--- src/rtl/ldm_stm_sequencer_pkg.sv ---
// ---------------------------------------------------------------------------
// ldm_stm_sequencer_pkg
// Shared definitions for the LDM/STM block-transfer sequencer:
//   - state_t      : sequencer FSM states
//   - MODE_*       : addressing modes encoded as {up, pre}
//   - WORD_BYTES   : byte stride between consecutive transferred words
// ---------------------------------------------------------------------------
package ldm_stm_sequencer_pkg;

    typedef enum logic [1:0] {
        ST_IDLE  = 2'd0,
        ST_SETUP = 2'd1,
        ST_XFER  = 2'd2,
        ST_DONE  = 2'd3
    } state_t;

    // Addressing modes as {up, pre}
    localparam logic [1:0] MODE_DA = 2'b00;
    localparam logic [1:0] MODE_DB = 2'b01;
    localparam logic [1:0] MODE_IA = 2'b10;
    localparam logic [1:0] MODE_IB = 2'b11;

    localparam int unsigned WORD_BYTES = 4;

endpackage

--- src/rtl/ldm_stm_sequencer_prio_enc16.sv ---
// ---------------------------------------------------------------------------
// prio_enc16
// Combinational lowest-set-bit finder for a 16-bit vector.
// Ports:
//   i_vec   in  16  vector to search
//   o_idx   out 4   index of the lowest set bit (0 when i_vec is zero)
//   o_valid out 1   high when any bit of i_vec is set
// ---------------------------------------------------------------------------
module prio_enc16 (
    input  logic [15:0] i_vec,
    output logic [3:0]  o_idx,
    output logic        o_valid
);

    always_comb begin
        o_idx   = '0;
        o_valid = |i_vec;
        // Scan from the top down so the lowest set bit is the last to win.
        for (int i = 15; i >= 0; i--) begin
            if (i_vec[i]) begin
                o_idx = 4'(i);
            end
        end
    end

endmodule

--- src/rtl/ldm_stm_sequencer.sv ---
// ---------------------------------------------------------------------------
// ldm_stm_sequencer
// Multi-cycle LDM/STM block-transfer controller. Walks the register list
// lowest-first, generates word addresses for IA/IB/DA/DB and handshakes each
// word with memory. Loads pulse one active-low register write enable per word.
// Ports:
//   i_clk, i_clr            clock (rising edge), asynchronous active-high reset
//   i_start                 one-cycle request, honoured only in IDLE
//   i_is_load, i_up, i_pre  decoded instruction: LDM/STM, direction, before/after
//   i_base_addr, i_reg_list base register value and register list
//   i_mem_ack               memory completion for the current word
//   o_mem_req, o_mem_rw     memory request and direction (1 = read)
//   o_mem_addr              current word address
//   o_reg_sel               index of the register being transferred
//   o_rf_en_n               active-low one-hot register write enables
//   o_busy, o_done          not-IDLE flag and one-cycle completion pulse
//   o_wb_addr               final base value, valid while o_done is high
// ---------------------------------------------------------------------------
module ldm_stm_sequencer
    import ldm_stm_sequencer_pkg::*;
#(
    parameter int NREGS = 16,   // prio_enc16 fixes this at 16
    parameter int AW    = 32
) (
    input  logic             i_clk,
    input  logic             i_clr,
    input  logic             i_start,
    input  logic             i_is_load,
    input  logic             i_up,
    input  logic             i_pre,
    input  logic [AW-1:0]    i_base_addr,
    input  logic [NREGS-1:0] i_reg_list,
    input  logic             i_mem_ack,
    output logic             o_mem_req,
    output logic             o_mem_rw,
    output logic [AW-1:0]    o_mem_addr,
    output logic [3:0]       o_reg_sel,
    output logic [NREGS-1:0] o_rf_en_n,
    output logic             o_busy,
    output logic             o_done,
    output logic [AW-1:0]    o_wb_addr
);

    localparam int CW = $clog2(NREGS + 1);

    state_t           r_state;
    state_t           w_state_next;
    logic             r_is_load;
    logic             r_up;
    logic             r_pre;
    logic [AW-1:0]    r_base;
    logic [NREGS-1:0] r_list;      // registers still to transfer
    logic [AW-1:0]    r_addr;
    logic [AW-1:0]    r_wb;

    logic [3:0]       w_sel;
    logic             w_sel_valid;
    logic [NREGS-1:0] w_onehot;
    logic [NREGS-1:0] w_list_after;
    logic [CW-1:0]    w_cnt;
    logic [AW-1:0]    w_four_n;
    logic [AW-1:0]    w_start_addr;
    logic [AW-1:0]    w_wb_addr;

    prio_enc16 u_prio (
        .i_vec   (r_list),
        .o_idx   (w_sel),
        .o_valid (w_sel_valid)
    );

    assign w_onehot     = NREGS'(1) << w_sel;
    assign w_list_after = r_list & ~w_onehot;

    always_comb begin
        w_cnt = '0;
        for (int i = 0; i < NREGS; i++) begin
            w_cnt = w_cnt + CW'(r_list[i]);
        end
    end

    assign w_four_n = AW'({w_cnt, 2'b00});

    // Lowest register always sits at the lowest address, so decrementing
    // modes start below the base and walk upward like the incrementing ones.
    always_comb begin
        w_start_addr = r_base;
        case ({r_up, r_pre})
            MODE_IA: w_start_addr = r_base;
            MODE_IB: w_start_addr = r_base + AW'(WORD_BYTES);
            MODE_DA: w_start_addr = r_base - w_four_n + AW'(WORD_BYTES);
            MODE_DB: w_start_addr = r_base - w_four_n;
            default: w_start_addr = r_base;
        endcase
    end

    assign w_wb_addr = r_up ? (r_base + w_four_n) : (r_base - w_four_n);

    always_comb begin
        w_state_next = r_state;
        o_mem_req    = 1'b0;
        o_done       = 1'b0;
        o_rf_en_n    = '1;
        case (r_state)
            ST_IDLE: begin
                if (i_start) w_state_next = ST_SETUP;
            end
            ST_SETUP: begin
                w_state_next = (w_cnt == '0) ? ST_DONE : ST_XFER;
            end
            ST_XFER: begin
                o_mem_req = 1'b1;
                if (i_mem_ack) begin
                    if (r_is_load && w_sel_valid) o_rf_en_n = ~w_onehot;
                    if (w_list_after == '0) w_state_next = ST_DONE;
                end
            end
            ST_DONE: begin
                o_done       = 1'b1;
                w_state_next = ST_IDLE;
            end
            default: w_state_next = ST_IDLE;
        endcase
    end

    always_ff @(posedge i_clk or posedge i_clr) begin
        if (i_clr) begin
            r_state   <= ST_IDLE;
            r_is_load <= 1'b0;
            r_up      <= 1'b0;
            r_pre     <= 1'b0;
            r_base    <= '0;
            r_list    <= '0;
            r_addr    <= '0;
            r_wb      <= '0;
        end else begin
            r_state <= w_state_next;
            case (r_state)
                ST_IDLE: begin
                    if (i_start) begin
                        r_is_load <= i_is_load;
                        r_up      <= i_up;
                        r_pre     <= i_pre;
                        r_base    <= i_base_addr;
                        r_list    <= i_reg_list;
                    end
                end
                ST_SETUP: begin
                    r_addr <= w_start_addr;
                    r_wb   <= w_wb_addr;
                end
                ST_XFER: begin
                    if (i_mem_ack) begin
                        r_list <= w_list_after;
                        r_addr <= r_addr + AW'(WORD_BYTES);
                    end
                end
                default: ;
            endcase
        end
    end

    assign o_mem_rw   = r_is_load;
    assign o_mem_addr = r_addr;
    assign o_reg_sel  = w_sel;
    assign o_busy     = (r_state != ST_IDLE);
    assign o_wb_addr  = r_wb;

endmodule

--- config.mk ---
export PLATFORM = asap7
export DESIGN_NAME = ldm_stm_sequencer
export DESIGN_NICKNAME = d
export VERILOG_FILES = /design/src/rtl/ldm_stm_sequencer_pkg.sv /design/src/rtl/ldm_stm_sequencer_prio_enc16.sv /design/src/rtl/ldm_stm_sequencer.sv
export SDC_FILE = /design/constraint.sdc
export NUM_CORES = 1
export LEC_CHECK = 0
export BUFFER_PORTS_ARGS = -buffer_cell BUFx4_ASAP7_75t_R
export CAP_MARGIN = 0
export CORE_MARGIN = 3
export CORE_UTILIZATION = 35
export CORNER = TC
export DETAILED_ROUTE_END_ITERATION = 6
export PLACE_DENSITY = 0.58
export SLEW_MARGIN = 20
export SYNTH_ARGS = -nofsm -noshare
export SYNTH_HDL_FRONTEND = slang
export SYNTH_SLANG_ARGS = --single-unit
--- constraint.sdc ---
# times in ps, capacitances in fF
create_clock -name i_clk -period 3140 [get_ports i_clk]
set_input_delay 785 -clock i_clk [delete_from_list [all_inputs] [get_ports i_clk]]
set_output_delay 785 -clock i_clk [all_outputs]
set_load 0.5 [all_outputs]
# Word level (Yosys, flattened, before mapping)
# Cells that the tools add are included.
[word_totals] register_bits=117 inputBits=55 output_inout_bits=88
[classes] add_sub_neg=20 n_eq_ne=9 shifts=1 muxes=33 n_bitwise=2 n_reduce_logical=13
[op_table] operator="32-bit one-hot mux with 4 select lines" n=1
[op_table] operator="32-bit by 3-bit adder with 32-bit output (second input constant)" n=3
[op_table] operator="16-bit 2-to-1 mux" n=5
[op_table] operator="32-bit 2-to-1 mux" n=2
[op_table] operator="4-bit 2-to-1 mux" n=16
[op_table] operator="32-bit one-hot mux with 2 select lines" n=1
[op_table] operator="5-bit by 1-bit adder with 5-bit output" n=11
[op_table] operator="32-bit by 7-bit adder with 32-bit output" n=1
[op_table] operator="16-bit one-hot mux with 2 select lines" n=1
[op_table] operator="32-bit by 7-bit subtractor with 32-bit output" n=1
[op_table] operator="16-bit bitwise AND" n=1
[op_table] operator="16-bit zero test" n=1
[op_table] operator="16-bit inverter" n=1
[op_table] operator="16-bit OR reduction" n=1
[op_table] operator="1-bit by 4-bit left shift with 16-bit output (first input constant)" n=1
[op_table] operator="2-bit equality test (second input constant)" n=4
[op_table] operator="2-bit one-hot mux with 4 select lines" n=1
[op_table] operator="2-bit 2-to-1 mux" n=3
[op_table] operator="2-bit != test (second input constant)" n=3
[op_table] operator="3-bit AND reduction" n=2
[op_table] operator="2-bit nonzero test" n=3
[op_table] operator="4-bit by 1-bit adder with 5-bit output" n=1
[op_table] operator="5-bit zero test" n=1
[op_table] operator="3-bit by 1-bit adder with 4-bit output" n=1
[op_table] operator="other kinds (7)" n=12

# Logic depth before layout (Yosys ltp)
# Gate-level depths: netlist (run 1).
[depth] word_depth=23 mapped_depth=28 mapped_depth_nobuf=27

# Hierarchy
# Synthesis (run 1) repeated with hierarchy kept, for this count alone.
[hier_totals] hier_cells=1355 area_unflattened_um2=163.631
[modules_own_cells] module="ldm_stm_sequencer" n_inst=1 cells_per_inst=1319 area_per_inst_um2=160.584
[modules_own_cells] module="prio_enc16" n_inst=1 cells_per_inst=36 area_per_inst_um2=3.047

# Worst setup path after synthesis (run 1)
# OpenSTA, ideal clock, no wires.
[synth_timing] kind="input-to-output" start="input i_mem_ack" end="output o_rf_en_n[12]" arrival_ps=900.2 required_ps=2355.0 setup_slack_ps=1454.8 stages=5 cell_sequence="NAND2x1 BUFx2 AOI211x1 AND2x2 NAND2x1"
[synth_between] elab_chain_cells=2
[synth_lines] element="from (decl)" line_no="ldm_stm_sequencer.sv:33" text="input logic i_mem_ack,"
[synth_lines] element="16-bit 2-to-1 mux" line_no="ldm_stm_sequencer.sv:112" text="if (i_mem_ack) begin"
[synth_lines] element="16-bit 2-to-1 mux" line_no="ldm_stm_sequencer.sv:103" text="case (r_state)"
[synth_lines] element="to (decl)" line_no="ldm_stm_sequencer.sv:38" text="output logic [NREGS-1:0] o_rf_en_n,"
# Every way passes these cells.

# Worst setup path in the final report (run 1)
[layout_timing] start="input i_mem_ack" end="output o_rf_en_n[5]"
# Same word-level chain as after synthesis.

==> results.sh, run 1 <==
export IMPL_dpl_cell_count=1624
export IMPL_max_stage_delay_ps=82
export IMPL_dp_slack_ps=1337
export IMPL_cts_buffer_depth=2
export IMPL_cts_sinks=117
export IMPL_rsz0062_at_grt="false"
export IMPL_synth_compound_area_share_pct=27.6
export IMPL_gp_congestion=0.571
export IMPL_post_route_period_util_pct=57.6
export IMPL_maxCapViolCount=0
export IMPL_worstPathRequired_ps=2355
export IMPL_layout_nets=1563
export IMPL_synth_top_area_cell="DFFASRHQNx1"
export IMPL_synthSimpleGateAreaFrac_pct=24.4
export IMPL_hold_buffers=0
export IMPL_row_count=77
export IMPL_worstMarginPinSlew_ps=222
export IMPL_grt_pass1_wl_mm=7.03
export IMPL_synth_comb_area_leader="compound AO/OA/AOI/OAI gates"
export IMPL_num_io_pins=143
export IMPL_cp_num_buf_inv=2
export IMPL_slew_limit_headroom_pct=30.7
export IMPL_gr_usage_all_layers_pct=7.67
export IMPL_layout_drive_gt1_share_pct=33.8
export IMPL_viasPerCell=7.95
export IMPL_syn_area_sq_um=158
export IMPL_placement_io_buffers=142
export IMPL_cp_slowest_cell="NAND2x1"
export IMPL_overflow=0
export IMPL_fin_cells=1658
export IMPL_drt_total_wl_mm=4.81
export IMPL_cp_max_fo=23
export IMPL_start_util_pct=35.9
export IMPL_start_kind="input pin"
export IMPL_avgSynthCellArea_sq_um=0.123
export IMPL_die_area_sq_um=743
export IMPL_cts_tree="built"
export IMPL_clk_insertion_delay_late_ps=97
export IMPL_ys_seq_area_share_pct=28.0
export IMPL_synth_cells=1287
export IMPL_placed_area_sq_um=177
export IMPL_wl_per_cell_um=2.90
export IMPL_drt_iter0_markers=375
export IMPL_cts_root_buf="BUFx4"
export IMPL_first_pass_iters=4
export IMPL_setup_viol=0
export IMPL_post_cts_resized=0
export IMPL_end_kind="primary output"
export IMPL_ys_flop_type="DFFASRHQNx1"
export IMPL_fp_dieW_um=27.3
export IMPL_die_h_um=27.3
export IMPL_drc_errors=0
export IMPL_skew_ps=13.5
export IMPL_path_cells="BUFx4 -> NAND2x1 -> NOR3x1 -> NAND2x1 -> BUFx4"
export IMPL_maxSlewViolCount=0
export IMPL_yosysWarnings=1
export IMPL_grt_max_degree=51
export IMPL_yosysUniqueCellTypes=48
export IMPL_syn_to_final_growth_pct=15.4
export IMPL_first_global_vias=11700
export IMPL_synth_seq_cells=117
export IMPL_cts_clk_slew_worst_paths_ps=14
export IMPL_antenna_cells=0
export IMPL_min_path_type="flip-flop to flip-flop"
export IMPL_postLayoutCellArea_sq_um=183
export IMPL_finalHoldViolations=0
export IMPL_ys_async_sr_fraction_pct=100
export IMPL_dp_final_hpwl_mm=3.63
export IMPL_ant_nets=0
export IMPL_outcome="finished, final reports clean"
export IMPL_synth_area_top_cells="DFFASRHQNx1 28%, AO21x1 8.2%, XNOR2x2 7.8%"
export IMPL_worst_slack_ps=1332
export IMPL_vias=13200
export IMPL_core_area_sq_um=441
export IMPL_fmax_mhz=553
export IMPL_htreeDepth=4
export IMPL_synth_top_area_share_pct=28.0
export IMPL_crit_type="input pin to primary output"
export IMPL_crit_family="simple AND/OR/NAND/NOR gates"
export IMPL_setup_tns_ps=0
export IMPL_crit_arrival_ps=1023
export IMPL_synth_xor_xnor_area_share_pct=9.37
export IMPL_cts_buffers=17
export IMPL_synth_fa_ha_area_share_pct=2.19
export IMPL_fin_crit_ps=1808
export IMPL_post_cts_setup_buffer_count=0
[registers in the layout, indices dropped and copies added (netlist names)]
name / count
r_state: 2
r_up: 1
o_wb_addr: 32
o_mem_addr: 32
r_base: 32
r_pre: 1
r_list: 16
o_mem_rw: 1
[final timing paths]
| check | from | to | slack, ps | cells after the start |
|---|---|---|---|---|
| max in group asynchronous | i_clr | r_list[2] | 2287 | 3 |
| worst min register to register | o_wb_addr[30] | o_wb_addr[30] | 58 | 1 |
| worst min-delay path | o_wb_addr[30] | o_wb_addr[30] | 58 | 1 |
| worst max-delay path | i_mem_ack | o_rf_en_n[5] | 1332 | 5 |
| min in group asynchronous | i_clr | o_wb_addr[0] | 707 | 2 |
| worst max register to register | r_list[0] | o_mem_addr[31] | 1808 | 25 |
[cell usage after synthesis (34+ instances only)]
cell and count:
XNOR2x2 77, OA21x2 98, DFFASRHQNx1 117, AND3x1 63, OR3x1 77, INVx1 157
AND2x2 70, NAND2x1 84, BUFx2 75, AO21x1 148, AOI21x1 34
[per-layer routing]
metal  vias up  GRT usage, %  wire (um)
M6           0             0          0
M4         126          2.74        460
M5           4          2.19        185
M2        7515          16.0       1710
M7           -             0          0
M3         785          16.2       2450
M1        4747             -          -
[worst register-to-register path: cells and delay by family (launching register included)]
kind	cells	stage delay (ps)
XOR/XNOR	1	27
AND/OR/NAND/NOR	9	412
adder cells (fa/ha/maj)	8	609
buffers and inverters	5	129
AO/OA/AOI/OAI	2	59
flip-flops	1	78
[cell type report]
cell class              count  area, sq um
fillers                  2392          259
flip-flops and latches    117         44.4
clock inverters             4        0.335
repair buffers            153         15.6
well taps                 154         4.49
tie cells                 117         5.12
inverters                 157         6.90
clock buffers              28         5.21
multi-input cells         928          101
[through the flow]
stage | hold slack (ps) | util [%]
finish | 57.5 | 41.4
global route | 59.4 | 41.4
CTS | 58.6 | 41.3
detailed placement | 58.9 | 40.1
global placement | 57.9 | 40.1
floorplan | 56.0 | -
[placed cells by master, fill, tap and decap left out, types with 18 or more instances in the layout]
master	instances
AND3x1	63
AO32x1	18
BUFx4	143
NOR2x1	31
OA211x2	28
OA21x2	98
DFFASRHQNx1	117
AO21x1	148
AND2x2	70
INVx1	156
AND4x1	31
OAI21x1	18
XNOR2x2	77
OR3x1	77
TIEHIx1	117
NAND2x1	84
AOI21x1	34
AO221x1	19
BUFx10	20
[cell families after synthesis]
logic type,Yosys count
adder cells (fa/ha/maj),17
buffers and inverters,241
XOR/XNOR,92
AND/OR/NAND/NOR,418
AO/OA/AOI/OAI,401
flip-flops,117
other,1
Power of run 1 is left out: the tool's default activity adds up to more than one toggle a clock period on the data nets, which glitch-free logic cannot reach.
==> run 2: changes to the inputs <==
==> constraint.sdc (replaced) <==
# times in ps, capacitances in fF
create_clock -name i_clk -period 1738 [get_ports i_clk]
set_input_delay 434.5 -clock i_clk [delete_from_list [all_inputs] [get_ports i_clk]]
set_output_delay 434.5 -clock i_clk [all_outputs]
set_load 0.5 [all_outputs]
==> run 2 against run 1 <==
Setup slack worse by 910 ps. Hold slack better by 0.35 ps. Register-to-register slack worse by 1400 ps. Design area down 0.35%. First-iteration DRC count down 9.6%. Sequential cell count unchanged.
==> results.sh, run 2 (synthesis gave the netlist of run 1 again) <==
export IMPL_endpoint="o_mem_addr[31]"
export IMPL_final_common_cell="INVx1"
export IMPL_grt_max_degree=60
export IMPL_grt_pass1_wl_mm=7.13
export IMPL_post_route_period_util_pct=75.7
export IMPL_r2r_start="r_list[0]"
export IMPL_gr_usage_all_layers_pct=7.79
export IMPL_hold_buffers=0
export IMPL_placement_io_buffers=142
export IMPL_ant_nets=0
export IMPL_r2r_end="o_mem_addr[31]"
export IMPL_crit_start="r_list[0]"
export IMPL_first_global_vias=11600
export IMPL_drt_total_wl_mm=4.88
export IMPL_antenna_cells=0
export IMPL_reg2reg_slack_ps=423
export IMPL_wl_per_cell_um=2.95
export IMPL_layout_drive_gt1_share_pct=33.7
export IMPL_fmax_mhz=761
export IMPL_row_count=77
export IMPL_worstRegToRegCells=25
export IMPL_maxSlewViolCount=0
export IMPL_cts_sinks=117
export IMPL_cts_root_buf="BUFx4"
export IMPL_skew_ps=10.0
export IMPL_cp_max_fo=10
export IMPL_htreeDepth=4
export IMPL_overflow=0
export IMPL_dp_final_hpwl_mm=3.67
export IMPL_cts_buffers=17
export IMPL_fp_dieW_um=27.3
export IMPL_most_common_layout_cells="156 x INVx1, 148 x AO21x1, 143 x BUFx4"
export IMPL_setup_tns_ps=0
export IMPL_core_area_sq_um=441
export IMPL_maxCapViolCount=0
export IMPL_fin_crit_ps=1315
export IMPL_worstMarginPinSlew_ps=248
export IMPL_clk_insertion_delay_late_ps=95
export IMPL_worstPathRequired_ps=1807
export IMPL_cp_slowest_cell="FAx1"
export IMPL_die_area_sq_um=743
export IMPL_outcome="finished, final reports clean"
export IMPL_syn_to_final_growth_pct=15.0
export IMPL_max_stage_delay_ps=128
export IMPL_slew_limit_headroom_pct=22.6
export IMPL_setup_viol=0
export IMPL_crit_arrival_ps=1384
export IMPL_die_h_um=27.3
export IMPL_layout_nets=1561
export IMPL_rsz0062_at_grt="false"
export IMPL_cts_clk_slew_worst_paths_ps=14
export IMPL_num_io_pins=143
export IMPL_gp_congestion=0.584
export IMPL_cts_buffer_depth=2
export IMPL_finalHoldViolations=0
export IMPL_post_cts_resized=0
export IMPL_end_kind="flip-flop"
export IMPL_cts_tree="built"
export IMPL_drc_errors=0
export IMPL_start_util_pct=35.9
export IMPL_crit_top_cell="FAx1"
export IMPL_viasPerCell=7.98
export IMPL_crit_type="flip-flop to flip-flop"
export IMPL_min_path_type="flip-flop to flip-flop"
export IMPL_vias=13200
export IMPL_start_kind="flip-flop"
export IMPL_first_pass_iters=4
export IMPL_drt_iter0_markers=339
export IMPL_post_cts_setup_buffer_count=0
==> run 2: changes by cell type in the layout (fill, tap and decap cells not counted) <==
cell	before	now
INVx5	0	1
BUFx6f	2	0
BUFx8	5	1
INVx3	2	4
BUFx2	2	3
INVx4	3	1
BUFx10	20	21
==> run 2: layer usage <==
layer,up-vias,routed length [um],track usage (%)
M1,4745,-,-
M2,7431,1720,16.6
M3,892,2420,15.9
M4,139,542,2.95
M5,0,197,2.43
M6,0,0,0
M7,-,0,0
==> run 2: worst max-delay path: cells and delay by family, from the launching register on <==
family / cells / cell delay [ps]
adder cells (fa/ha/maj): 8 / 596
XOR/XNOR: 1 / 26
AND/OR/NAND/NOR: 9 / 402
AO/OA/AOI/OAI: 2 / 58
buffers and inverters: 5 / 128
flip-flops: 1 / 76
==> run 2: final cells by class <==
class | instances | area, sq um
Multi-Input combinational cell | 928 | 101
Tie cell | 117 | 5.12
Inverter | 157 | 6.90
Tap cell | 154 | 4.49
Clock inverter | 5 | 0.408
Timing Repair Buffer | 151 | 15.3
Fill cell | 2289 | 259
Sequential cell | 117 | 44.4
Clock buffer | 26 | 4.78
==> run 2: worst min-delay path by stage <==
stage                              from            end  slack, ps  cells past startpoint
after global placement    o_wb_addr[30]  o_wb_addr[30]         58                      1
after detailed placement  o_mem_addr[1]  o_mem_addr[1]         59                      1
after CTS                 o_wb_addr[30]  o_wb_addr[30]         58                      1
final                     o_wb_addr[30]  o_wb_addr[30]         58                      1
after floorplan            o_wb_addr[9]   o_wb_addr[9]         56                      1
after global routing       o_wb_addr[9]   o_wb_addr[9]         60                      1
==> run 2: metrics by stage <==
stage	hold slack (ps)	cells	setup WS [ps]	instance area [sq um]	utilization, %
after floorplan	56.0	1403	599	163	-
after global placement	58.2	1624	466	177	40.1
after detailed placement	58.6	1624	439	177	40.1
after CTS	58.4	1655	436	182	41.2
after global routing	59.8	1655	375	182	41.2
final	57.9	1655	423	182	41.2
Power of run 2 is left out for the same reason.
==> run 3: changes to the inputs <==
--- a/config.mk
+++ b/config.mk
@@ -11,7 +11,7 @@
 export CORE_UTILIZATION = 35
 export CORNER = TC
 export DETAILED_ROUTE_END_ITERATION = 6
-export PLACE_DENSITY = 0.58
+export PLACE_DENSITY = 0.6
 export SLEW_MARGIN = 20
 export SYNTH_ARGS = -nofsm -noshare
 export SYNTH_HDL_FRONTEND = slang
==> constraint.sdc (replaced) <==
# times in ps, capacitances in fF
create_clock -name i_clk -period 1113 [get_ports i_clk]
set_input_delay 278.25 -clock i_clk [delete_from_list [all_inputs] [get_ports i_clk]]
set_output_delay 278.25 -clock i_clk [all_outputs]
set_load 0.5 [all_outputs]
==> run 3 against run 2 <==
Routed wire length decreased by 1.5%. Global-route usage decreased by 0.12 points. Via count grew 0.27%. Critical path depth grew 3. Utilization grew 0.60 points. Sequential cell count stayed put. First-iteration DRC count is 6.2% higher. Non-clock buffer count rose by 29.
==> results.sh, run 3 (synthesis gave the netlist of run 1 again) <==
export IMPL_gp_congestion=0.573
export IMPL_worstMarginPinSlew_ps=214
export IMPL_crit_arrival_ps=1147
export IMPL_die_h_um=27.3
export IMPL_placement_io_buffers=142
export IMPL_wl_per_cell_um=2.85
export IMPL_crit_top_cell="FAx1"
export IMPL_core_area_sq_um=441
export IMPL_layout_drive_gt1_share_pct=35.1
export IMPL_route_m4_wl_um=515
export IMPL_start_kind="flip-flop"
export IMPL_cts_tree="built"
export IMPL_row_count=77
export IMPL_skew_ps=8.54
export IMPL_num_io_pins=143
export IMPL_dpl_cell_count=1645
export IMPL_cts_buffer_depth=2
export IMPL_cts_root_buf="BUFx4"
export IMPL_worstPathRequired_ps=1187
export IMPL_die_area_sq_um=743
export IMPL_cts_buffers=17
export IMPL_final_common_cell="INVx1"
export IMPL_fmax_mhz=932
export IMPL_setup_viol=0
export IMPL_vias=13200
export IMPL_htreeDepth=4
export IMPL_gr_usage_all_layers_pct=7.67
export IMPL_crit_family="adder cells"
export IMPL_layout_nets=1590
export IMPL_overflow=0
export IMPL_most_common_layout_cells="156 x INVx1, 148 x AO21x1, 143 x BUFx4"
export IMPL_dp_final_hpwl_mm=3.64
export IMPL_drt_total_wl_mm=4.81
export IMPL_slew_limit_headroom_pct=33.1
export IMPL_ant_nets=0
export IMPL_cts_sinks=117
export IMPL_dr_wl_m3_mm=2.46
export IMPL_finalHoldViolations=0
export IMPL_rsz0062_at_grt="false"
export IMPL_crit_type="flip-flop to flip-flop"
export IMPL_cp_max_fo=5
export IMPL_fin_crit_ps=1073
export IMPL_drc_errors=0
export IMPL_maxCapViolCount=0
export IMPL_first_pass_iters=4
export IMPL_maxSlewViolCount=0
export IMPL_cts_clk_slew_worst_paths_ps=15
export IMPL_cp_num_buf_inv=9
export IMPL_min_path_type="flip-flop to flip-flop"
export IMPL_antenna_cells=0
export IMPL_end_kind="flip-flop"
export IMPL_viasPerCell=7.86
export IMPL_setup_tns_ps=0
export IMPL_fp_dieW_um=27.3
export IMPL_syn_to_final_growth_pct=16.6
export IMPL_first_global_vias=11600
export IMPL_outcome="finished, final reports clean"
export IMPL_cp_slowest_cell="FAx1"
export IMPL_drt_iter0_markers=360
export IMPL_start_util_pct=35.9
export IMPL_wl_m2_mm=1.65
export IMPL_max_stage_delay_ps=78
export IMPL_fin_cells=1685
export IMPL_post_cts_resized=0
export IMPL_grt_max_degree=64
export IMPL_grt_pass1_wl_mm=7.01
export IMPL_clk_insertion_delay_late_ps=94
export IMPL_post_route_period_util_pct=96.4
[run 3: changes by cell type in the layout (fill, tap and decap cells not counted)]
cell,delta
BUFx10,-5
INVx5,+4
BUFx3,+27
BUFx2,-3
INVx3,+2
BUFx6f,+2
AND5x1,-1
AND5x2,+1
CKINVDCx5p33,+1
INVx4,+2
[run 3: repair_timing]
action	in CTS	in global routing
setup buffers	0	6
hold buffers	0	0
hold endpoints to repair	0	0
endpoints found under the setup margin	0	12
[run 3: final cells by class]
class                   instances  area (sq um)
tie cells                     117          5.12
multi-input cells             928           101
flip-flops and latches        117          44.4
repair buffers                180          17.9
inverters                     157          6.90
fillers                      2308           257
well taps                     154          4.49
clock inverters                14          1.46
clock buffers                  18          3.54
[run 3: worst paths after layout]
kind,startpoint,end,slack (ps),cells past startpoint
worst min-delay path,o_wb_addr[0],o_wb_addr[0],58,1
worst max register to register,r_list[3],o_wb_addr[31],40,28
min in group asynchronous,i_clr,o_wb_addr[23],217,2
worst min register to register,o_wb_addr[0],o_wb_addr[0],58,1
worst max-delay path,r_list[3],o_wb_addr[31],40,28
max in group asynchronous,i_clr,r_list[6],721,3
[run 3: worst register-to-register path, delay by kind of cell, from the launching register on]
kind                     cells  stage delay, ps
XOR/XNOR                     1              28
flip-flops                   1              61
AND/OR/NAND/NOR              7             328
adder cells (fa/ha/maj)      9             392
buffers and inverters        9             208
AO/OA/AOI/OAI                2              40
[run 3: metal layers]
layer  GRT usage (%)  up-vias  part of all wire, %
M6                 0        0                    0
M5              2.28        2                  3.8
M2              15.7     7502                   34
M1                 -     4802                    -
M3              16.2      812                   51
M4              3.02      125                   11
M7                 0        -                    0
[run 3: metrics by stage]
step                setup WS, ps  cell area [sq um]  hold WS [ps]  utilization [%]
global placement            31.3                179          58.1             40.5
finish                      40.4                185          57.7             41.8
global route                3.72                185          59.1             41.8
CTS                         12.0                184          58.1             41.6
floorplan                 -0.535                163          56.0                -
detailed placement          14.6                179          58.4             40.5
Power of run 3 is left out for the same reason.
